**config.mk**
```make
export PLATFORM = asap7
export DESIGN_NAME = voice_frame_sequencer
export DESIGN_NICKNAME = d
export VERILOG_FILES = /design/src/rtl/voice_pkg.sv /design/src/rtl/sample_rate_divider.sv /design/src/rtl/voice_frame_sequencer.sv
export SDC_FILE = /design/constraint.sdc
export NUM_CORES = 1
export LEC_CHECK = 0
export ABC_AREA = 1
export BUFFER_PORTS_ARGS = -buffer_cell BUFx2_ASAP7_75t_R
export CAP_MARGIN = 0
export CORE_MARGIN = 1
export CORE_UTILIZATION = 53
export CORNER = TC
export CTS_BUF_LIST = BUFx4_ASAP7_75t_R
export DETAILED_ROUTE_END_ITERATION = 10
export PLACE_DENSITY = 0.77
export SLEW_MARGIN = 20
export SYNTH_ARGS = -nofsm -noshare
export SYNTH_HDL_FRONTEND = slang
export SYNTH_SLANG_ARGS = --single-unit
```
**constraint.sdc**
```tcl
# times in ps, capacitances in fF
create_clock -name clk -period 235 [get_ports clk]
set_input_delay 35.25 -clock clk [delete_from_list [all_inputs] [get_ports clk]]
set_output_delay 35.25 -clock clk [all_outputs]
set_load 2 [all_outputs]
```
**src/rtl/voice_pkg.sv**
```systemverilog
// Shared constants and types for the voice frame sequencer.
//   DEF_*       : default generics (sample period, strobe phase, frame length,
//                 sample-buffer address width)
//   FRAME_CNT_W : width of the completed-frame counter
//   IDX_W       : width of the in-frame sample index
//   state_e     : sequencer FSM states
package voice_pkg;

  localparam int unsigned DEF_DIV       = 512;
  localparam int unsigned DEF_PHASE     = 10;
  localparam int unsigned DEF_FRAME_LEN = 768;
  localparam int unsigned DEF_ADDR_W    = 11;
  localparam int unsigned FRAME_CNT_W   = 16;
  localparam int unsigned IDX_W         = 10;

  typedef enum logic [1:0] {
    IDLE = 2'd0,
    RUN  = 2'd1,
    STOP = 2'd2
  } state_e;

endpackage

```
**src/rtl/sample_rate_divider.sv**
```systemverilog
// Sample-period divider with a registered one-cycle strobe.
//   clk      : clock
//   run      : count while high; counter held at 0 and strobe cleared when low
//   sync_clr : synchronous clear of counter and strobe (dominates run)
//   strobe   : one-cycle pulse, set on the edge where the counter equals PHASE
module sample_rate_divider
  import voice_pkg::*;
#(
  parameter int unsigned DIV   = DEF_DIV,
  parameter int unsigned PHASE = DEF_PHASE
) (
  input  logic clk,
  input  logic run,
  input  logic sync_clr,
  output logic strobe
);

  localparam int unsigned CW = (DIV > 1) ? $clog2(DIV) : 1;

  logic [CW-1:0] div_cnt;

  always_ff @(posedge clk) begin
    if (sync_clr) begin
      div_cnt <= '0;
      strobe  <= 1'b0;
    end else if (run) begin
      div_cnt <= (div_cnt == CW'(DIV - 1)) ? '0 : div_cnt + CW'(1);
      // DIV >= PHASE+2 guarantees the strobe falls on the very next edge.
      strobe  <= (div_cnt == CW'(PHASE));
    end else begin
      div_cnt <= '0;
      strobe  <= 1'b0;
    end
  end

endmodule

```
**src/rtl/voice_frame_sequencer.sv**
```systemverilog
// Sample-rate and frame sequencer feeding change_voice.
//   clk, reset   : clock, synchronous active-high reset
//   enable       : run request
//   mode_req     : requested RisingTone mode, taken only at frame boundaries
//   ready        : one-cycle sample strobe
//   rising_tone  : mode applied to change_voice.RisingTone
//   rd_addr      : sample-buffer address of the sample presented with ready
//   sample_idx   : position within the current frame
//   frame_start  : ready of the first sample in a frame
//   frame_cnt    : completed frames (wraps)
//   busy         : sequencer not idle
module voice_frame_sequencer
  import voice_pkg::*;
#(
  parameter int unsigned DIV       = DEF_DIV,
  parameter int unsigned PHASE     = DEF_PHASE,
  parameter int unsigned FRAME_LEN = DEF_FRAME_LEN,
  parameter int unsigned ADDR_W    = DEF_ADDR_W
) (
  input  logic                   clk,
  input  logic                   reset,
  input  logic                   enable,
  input  logic                   mode_req,
  output logic                   ready,
  output logic                   rising_tone,
  output logic [ADDR_W-1:0]      rd_addr,
  output logic [IDX_W-1:0]       sample_idx,
  output logic                   frame_start,
  output logic [FRAME_CNT_W-1:0] frame_cnt,
  output logic                   busy
);

  state_e state, state_next;
  logic   start;
  logic   frame_wrap;

  assign start      = (state == IDLE) && enable;
  // The edge that ends the last strobe of a frame.
  assign frame_wrap = ready && (sample_idx == IDX_W'(FRAME_LEN - 1));

  always_ff @(posedge clk) begin
    if (reset) state <= IDLE;
    else       state <= state_next;
  end

  always_comb begin
    state_next = state;
    case (state)
      IDLE: if (enable) state_next = RUN;
      RUN:  if (!enable) state_next = STOP;
      // Re-enable wins over completion so strobes continue uninterrupted.
      STOP: begin
        if (enable)          state_next = RUN;
        else if (frame_wrap) state_next = IDLE;
      end
      default: state_next = IDLE;
    endcase
  end

  sample_rate_divider #(
    .DIV   (DIV),
    .PHASE (PHASE)
  ) u_div (
    .clk      (clk),
    .run      (state != IDLE),
    .sync_clr (reset || start),
    .strobe   (ready)
  );

  always_ff @(posedge clk) begin
    if (reset) begin
      rd_addr     <= '0;
      sample_idx  <= '0;
      frame_cnt   <= '0;
      rising_tone <= 1'b0;
    end else begin
      if (start) rising_tone <= mode_req;
      if (ready) begin
        rd_addr <= rd_addr + ADDR_W'(1);
        if (frame_wrap) begin
          sample_idx  <= '0;
          frame_cnt   <= frame_cnt + FRAME_CNT_W'(1);
          rising_tone <= mode_req;
        end else begin
          sample_idx <= sample_idx + IDX_W'(1);
        end
      end
    end
  end

  assign frame_start = ready && (sample_idx == '0);
  assign busy        = (state != IDLE);

endmodule

```
==> run_results.csv, run 1 <==
group,metric,value,unit
floorplan,core.rowCount,31,
setup_path,cp_common_cell,"BUFx3",
placed_design,port_buffers,44,
timing,setup-violations-final,19,
setup_path,arrival,236,ps
setup_path,path_class,"register to output port",
setup_path,r2r_setup_slack,-32,ps
final_layout,fin_util,73.38,%
timing,fmax,3682,MHz
setup_path,r2r_start,"sample_idx[1]$_SDFFE_PP0P_",
clock_tree,cts_tree,"built",
setup_path,crit_end,"frame_start",
clock_tree,numCtsBuffers,5,
power,finalPower,418.9,uW
final_layout,layout.nets,430,
logic_synthesis,synth.yosys.seq_area_share,37.24,%
timing,setup_slack,-36.60,ps
clock_tree,path_clk_slew,32,ps
clock_tree,root_buffer,"BUFx4",
drt,num_vias,2919,
outcome,violations,"negative setup slack",
logic_synthesis,avgSynthCellArea,0.1247,sq um
clock_tree,cts-root-to-sink-buffers,2,
drt,vias_per_cell,5.969,
drt,drc_errors,0,
setup_path,cp-start-kind,"register",
logic_synthesis,synth_cell_type_count,33,
outcome,status,"finished, violations left",
grt,grt_pass1_wl,1165,microns
setup_path,crit_path_end_kind,"output port",
setup_path,slowest_delay,59,ps
clock_tree,cts_htree_levels,2,
logic_synthesis,syn_inst,314,
logic_synthesis,syn-cell-area,39.15,sq um
timing,period_needed,271.6,ps
clock_tree,numClockSinks,50,
drt,first_iter_violations,58,
floorplan,fp.dieH,10.59,microns
setup_path,cp.required,200,ps
drt,drt_pre_antenna_iters,2,
final_layout,syn2layout_area_growth,33.86,%
placed_design,dpl_worst_slack,-26.15,ps
grt,overflow,0,
floorplan,dieArea,112.2,sq um
grt,grt_pass1_vias,2846,
floorplan,core_area,71.41,sq um
logic_synthesis,synth_seq_cells,50,
final_layout,antenna_cells,0,
placed_design,gp_congestion,0.5490,
floorplan,die_w,10.59,microns
timing,maxSlewViolCount,0,
setup_path,critPathLaunch,"sample_idx[0]$_SDFFE_PP0P_",
timing,worstMarginPinSlew,60.40,ps
drt,detail-route-antenna-nets,0,
drt,m3WireLength,362,microns
timing,post-route-period-util,115.6,%
setup_path,worstRegToRegCells,10,
final_layout,fin_cells,489,
setup_path,crit_chain,"BUFx3 -> AND4x2 -> AND5x1 -> BUFx3",
floorplan,io_pins,45,
placed_design,dp_cells,461,
clock_tree,worstSkewPairLatency,60,ps
final_layout,nFillCells,357,
power,p_leak,0.05694,uW
timing,hold_viol_final,0,
timing,slew_headroom,81.12,%
drt,routed-wl-m4,60,microns
placed_design,post-dp-hpwl,539.2,microns
power,ir_worst_vdd,3487,uV
logic_synthesis,synth_fp_nets,318,
timing,final.setup.tns,-452.4,ps
min_path,hp-class,"input port to register",
power,power_density,7995,nW/um^2
drt,routed_wl,712,microns
setup_path,r2r-end,"rising_tone$_SDFF_PP0_",
drt,routed.top_layer,"M5",
floorplan,initial_core_util,54.82,%
flow_run,maxCapViolCount,0,
timing,rsz0062_at_grt,"yes",
grt,grt_usage,7.904,%
setup_path,path_max_fanout,2,
drt,m2_length,270,microns
setup_path,crit_slowest_cell,"DFFHQNx1",
timing,fin_skew,4.260,ps
grt,grt_max_degree,19,
drt,wl_per_cell,1.456,microns
final_layout,layout-drive-gt1-share,44.96,%
logic_synthesis,synth_warnings,1,
## cells by family after synthesis
group / after synthesis / synth area share, %
AND/OR/NAND/NOR: 135 / 35.01
buffers and inverters: 66 / 9.013
AO/OA/AOI/OAI: 56 / 15.87
flip-flops: 50 / 37.24
XOR/XNOR: 7 / 2.868
## layer usage
metal,global-route usage [%],up-vias
M7,0,-
M6,0,0
M5,2.152,0
M4,2.685,24
M3,17.41,124
M2,15.94,1553
M1,-,1218
## per-stage QoR
stage	area, sq um	hold slack, ps
2_1_floorplan	39.26	37.81
3_3_place_gp	48.01	59.97
3_5_place_dp	48.01	60.49
4_1_cts	51.16	3.595
5_1_grt	52.40	2.930
6_report	52.40	2.923
## state kept, by name, summed over array words and instances, names as in the netlist
signal and count:
rising_tone 1, frame_cnt 16, rd_addr 11, u_div.div_cnt 9
state 2, u_div.strobe 1, sample_idx 10
## cell type report
cell class	instances	area [sq um]	area share [%]
tap	62	1.808	3.450
clock buffer	5	0.5103	0.9738
sequential	50	14.58	27.82
timing repair buffer	114	10.10	19.28
clock inverter	3	0.5686	1.085
multi-input combinational	198	22.10	42.18
inverter	57	2.726	5.203
## Yosys cell counts (all sizes together)
cell    number  share of area (%)
AOI221       1               0.52
NOR2        49                 12
AND2         9                2.3
AND4         8                2.1
OR2          1               0.22
AND3        20                4.5
AOI211       1               0.45
NAND2       30                7.4
NOR3         5                2.0
AOI21       16                4.8
OAI22        1               0.37
OR3          6                1.3
NAND3        4                2.0
OA21        12                3.1
INV         57                6.6
XOR2         5                2.0
OR5          1               0.30
OAI21       14                4.2
XNOR2        2               0.82
DFFHQN      50                 37
BUF          9                2.4
AO21        11                2.5
AND5         2               0.60
## worst max-delay path: cells and delay by family (launching register included)
family,cells,cell delay [ps]
buffers and inverters,2,42
and+or+nand+nor,2,74
DFF,1,59
## worst min path at each step
stage                           startpoint                          end  cells past startpoint
2_1_floorplan                       enable        state[0]$_SDFFE_PP0P_                      1
3_5_place_dp                        enable        state[0]$_SDFFE_PP0P_                      2
3_3_place_gp   u_div.div_cnt[8]$_SDFF_PP0_  u_div.div_cnt[8]$_SDFF_PP0_                      1
6_report                             reset     rd_addr[10]$_SDFFE_PP0P_                      2
4_1_cts                              reset      rd_addr[9]$_SDFFE_PP0P_                      2
5_1_grt                              reset     rd_addr[10]$_SDFFE_PP0P_                      2
## power breakdown
group / switching, uW / leakage (uW) / internal [uW] / total (uW)
combinational: 12.3 / 0.0449 / 9.75 / 22.1
clock: 95.9 / 0.00105 / 48.9 / 145
sequential: 1.04 / 0.0110 / 251 / 252
## repair_timing
item	4_1_cts	5_1_grt
pin swaps	8	9
hold buffers	2	0
gates resized for setup	22	17
hold endpoints to repair	3	0
setup endpoints to repair	22	35
setup buffers	12	8
## layout by cell type, fill, tap and decap left out, types with 4 or more instances in the layout
cell type,n
BUFx3,60
NOR2x2,12
BUFx2,41
NOR2x1,37
NAND2x1,19
XOR2x2,5
DFFHQNx1,50
OAI21x1,14
AND3x1,15
BUFx6f,12
AND4x1,7
AND2x4,4
AND2x2,5
NAND2x2,11
OR3x1,6
AOI21x1,16
INVx1,46
INVx2,9
AO21x1,11
OA21x2,12
BUFx4,5
NOR3x1,5
Note: power is estimated with default switching activity, not from simulation.
==> inputs of run 2 (changes only) <==
--- a/config.mk
+++ b/config.mk
@@ -8,12 +8,11 @@
 export ABC_AREA = 1
 export BUFFER_PORTS_ARGS = -buffer_cell BUFx2_ASAP7_75t_R
 export CAP_MARGIN = 0
-export CORE_MARGIN = 1
-export CORE_UTILIZATION = 53
+export CORE_MARGIN = 0.75
+export CORE_UTILIZATION = 52
 export CORNER = TC
-export CTS_BUF_LIST = BUFx4_ASAP7_75t_R
 export DETAILED_ROUTE_END_ITERATION = 10
-export PLACE_DENSITY = 0.77
+export PLACE_DENSITY = 0.76
 export SLEW_MARGIN = 20
 export SYNTH_ARGS = -nofsm -noshare
 export SYNTH_HDL_FRONTEND = slang
==> run 2 against run 1 <==
  * The flow still finishes with violations (negative setup slack)
  * Worst setup slack got worse by 6.3 ps
  * Power decreased by 6.0%
  * Design area is 0.97% higher
  * Via count down 0.41%
  * Non-clock buffer count increased by 12
  * Hold slack better by 0.25 ps
  * Die area is 7.7% lower
  * Sequential share of layout area fell by 0.27 points
  * First-iteration DRC count decreased by 50%
  * Clock skew is 3.2 ps higher
  * Critical path type unchanged
  * Largest cell class unchanged
==> run_results.csv, run 2 (synthesis results as in run 1) <==
group,metric,value,unit
final_layout,nFillCells,378,
power,p_switching,104.3,uW
setup_path,cp_common_cell,"BUFx3",
power,power_density,7443,nW/um^2
final_layout,antenna_cells,0,
final_layout,largest_register,"frame_cnt",
timing,setup_slack,-42.93,ps
drt,drt_pre_antenna_iters,3,
grt,overflow,0,
min_path,hp-class,"input port to register",
timing,fmax,3598,MHz
drt,routed_wl,697,microns
setup_path,critPathLaunch,"sample_idx[0]$_SDFFE_PP0P_",
setup_path,path_class,"register to output port",
clock_tree,cts-root-to-sink-buffers,2,
drt,m3WireLength,349,microns
final_layout,most-common-layout-cells,"BUFx3 (74), DFFHQNx1 (50), BUFx2 (45), INVx1 (41), NOR2x1 (39)",
floorplan,initial_core_util,54.13,%
placed_design,port_buffers,44,
power,ir_worst_vdd,3328,uV
grt,grt_pass1_wl,1167,microns
setup_path,crit_chain,"BUFx3 -> AND4x2 -> AND5x1 -> BUFx3",
placed_design,dp_cells,464,
setup_path,cp.required,200,ps
drt,m2_length,272,microns
drt,drc_errors,0,
timing,rsz0062_at_grt,"yes",
timing,fin_skew,7.434,ps
clock_tree,worstSkewPairLatency,61,ps
power,clkPwrFrac,30.8,%
outcome,status,"finished, violations left",
power,intPower,289.4,uW
timing,period_needed,277.9,ps
drt,detail-route-antenna-nets,0,
floorplan,core.rowCount,31,
clock_tree,path_clk_slew,52,ps
timing,slew_headroom,74.36,%
grt,grt_max_degree,18,
setup_path,cp_top_family,"simple AND/OR/NAND/NOR gates",
setup_path,slowest_delay,65,ps
final_layout,layout.nets,442,
floorplan,io_pins,45,
min_path,min_from,"enable",
final_layout,fin_util,73.17,%
floorplan,fp.dieH,10.18,microns
floorplan,core_area,72.32,sq um
power,p_leak,0.05950,uW
setup_path,arrival,243,ps
outcome,violations,"negative setup slack",
clock_tree,numClockSinks,50,
setup_path,critical_path_buf_inv_count,2,
power,seqPwrFrac,63.9,%
setup_path,crit_path_end_kind,"output port",
final_layout,final_cell_area,52.91,sq um
grt,grt_pass1_vias,2853,
final_layout,syn2layout_area_growth,35.16,%
setup_path,path_max_fanout,2,
clock_tree,numCtsBuffers,5,
floorplan,die_w,10.18,microns
timing,holdWs,3.173,ps
final_layout,largest_registers,"frame_cnt: 16 flops, rd_addr: 11 flops, sample_idx: 10 flops",
setup_path,r2r_start,"sample_idx[1]$_SDFFE_PP0P_",
timing,post-route-period-util,118.3,%
floorplan,dieArea,103.6,sq um
placed_design,post-dp-hpwl,528.8,microns
timing,maxSlewViolCount,0,
placed_design,gp_congestion,0.5366,
timing,hold_viol_final,0,
setup_path,cp-start-kind,"register",
final_layout,largest_register_ffs,16,
power,p_comb_share,5.3,%
placed_design,dpl_worst_slack,-18.19,ps
final_layout,final_common_cell,"BUFx3",
flow_run,maxCapViolCount,0,
power,netSwitchingFraction,26.50,%
drt,routed-wl-m4,53,microns
drt,num_vias,2907,
placed_design,placed_area,48.04,sq um
grt,grt_usage,8.686,%
drt,first_iter_violations,29,
final_layout,layout-drive-gt1-share,46.24,%
drt,wl_per_cell,1.391,microns
setup_path,crit_slowest_cell,"DFFHQNx1",
timing,worstMarginPinSlew,82.05,ps
timing,setup-violations-final,19,
drt,vias_per_cell,5.802,
clock_tree,cts_tree,"built",
clock_tree,cts_htree_levels,2,
final_layout,fin_cells,501,
clock_tree,root_buffer,"BUFx2",
==> run 2: changes by cell type in the layout (fill, tap and decap cells not counted), sizes merged <==
| cell | before | now |
|---|---|---|
| CKINVDC | 1 | 0 |
| BUF | 119 | 131 |
| INV | 59 | 60 |
==> run 2: metrics by stage <==
stage                     total power, uW  TNS (ps)
after floorplan                     279.4    -154.7
after global placement              283.3    -140.8
after detailed placement            283.6    -200.0
after CTS                           395.1    -570.7
after global routing                402.5    -796.8
final                               393.8    -566.6
==> run 2: final cells by class <==
cell class / count / area [sq um] / area share [%]
multi-input combinational: 198 / 21.80 / 41.20
tap: 62 / 1.808 / 3.417
sequential: 50 / 14.58 / 27.56
clock buffer: 5 / 0.3645 / 0.6889
timing repair buffer: 126 / 11.26 / 21.27
inverter: 57 / 2.799 / 5.291
clock inverter: 3 / 0.3062 / 0.5787
==> run 2: routing by layer <==
layer  track usage, %  up-vias  share of wire, %
M1                  -     1242                 -
M2              18.80     1530                39
M3              18.35      112                50
M4              2.582       23               7.6
M5              2.355        0               2.9
M6                  0        0                 0
M7                  0        -                 0
==> run 2: path summary, 6_finish.rpt <==
check | end | depth (start not counted) | slack, ps
worst max-delay path | frame_start | 4 | -43
worst min-delay path | state[0]$_SDFFE_PP0P_ | 3 | 3
worst max register to register | frame_cnt[9]$_SDFFE_PP0P_ | 11 | -39
worst min register to register | u_div.div_cnt[8]$_SDFF_PP0_ | 1 | 62
==> run 2: power groups by stage <==
stage / clock [uW] / combinational [uW] / sequential, uW
2_1_floorplan: 0 / 15.9 / 263
3_3_place_gp: 0 / 20.0 / 263
3_5_place_dp: 0 / 20.3 / 263
4_1_cts: 123 / 20.9 / 252
5_1_grt: 129 / 21.8 / 252
6_report: 121 / 20.8 / 252
==> run 2: worst min-delay path, cell delays in order <==
cell	delay, ps
BUFx2	15
BUFx2	20
AND3x1	17
==> run 2: what timing repair did <==
action                                  CTS  global route
hold buffers                              2             0
endpoints found under the setup margin   24            40
pin swaps                                 3             5
gates resized for setup                  22            22
hold endpoints to repair                  3             0
setup buffers                            14            14
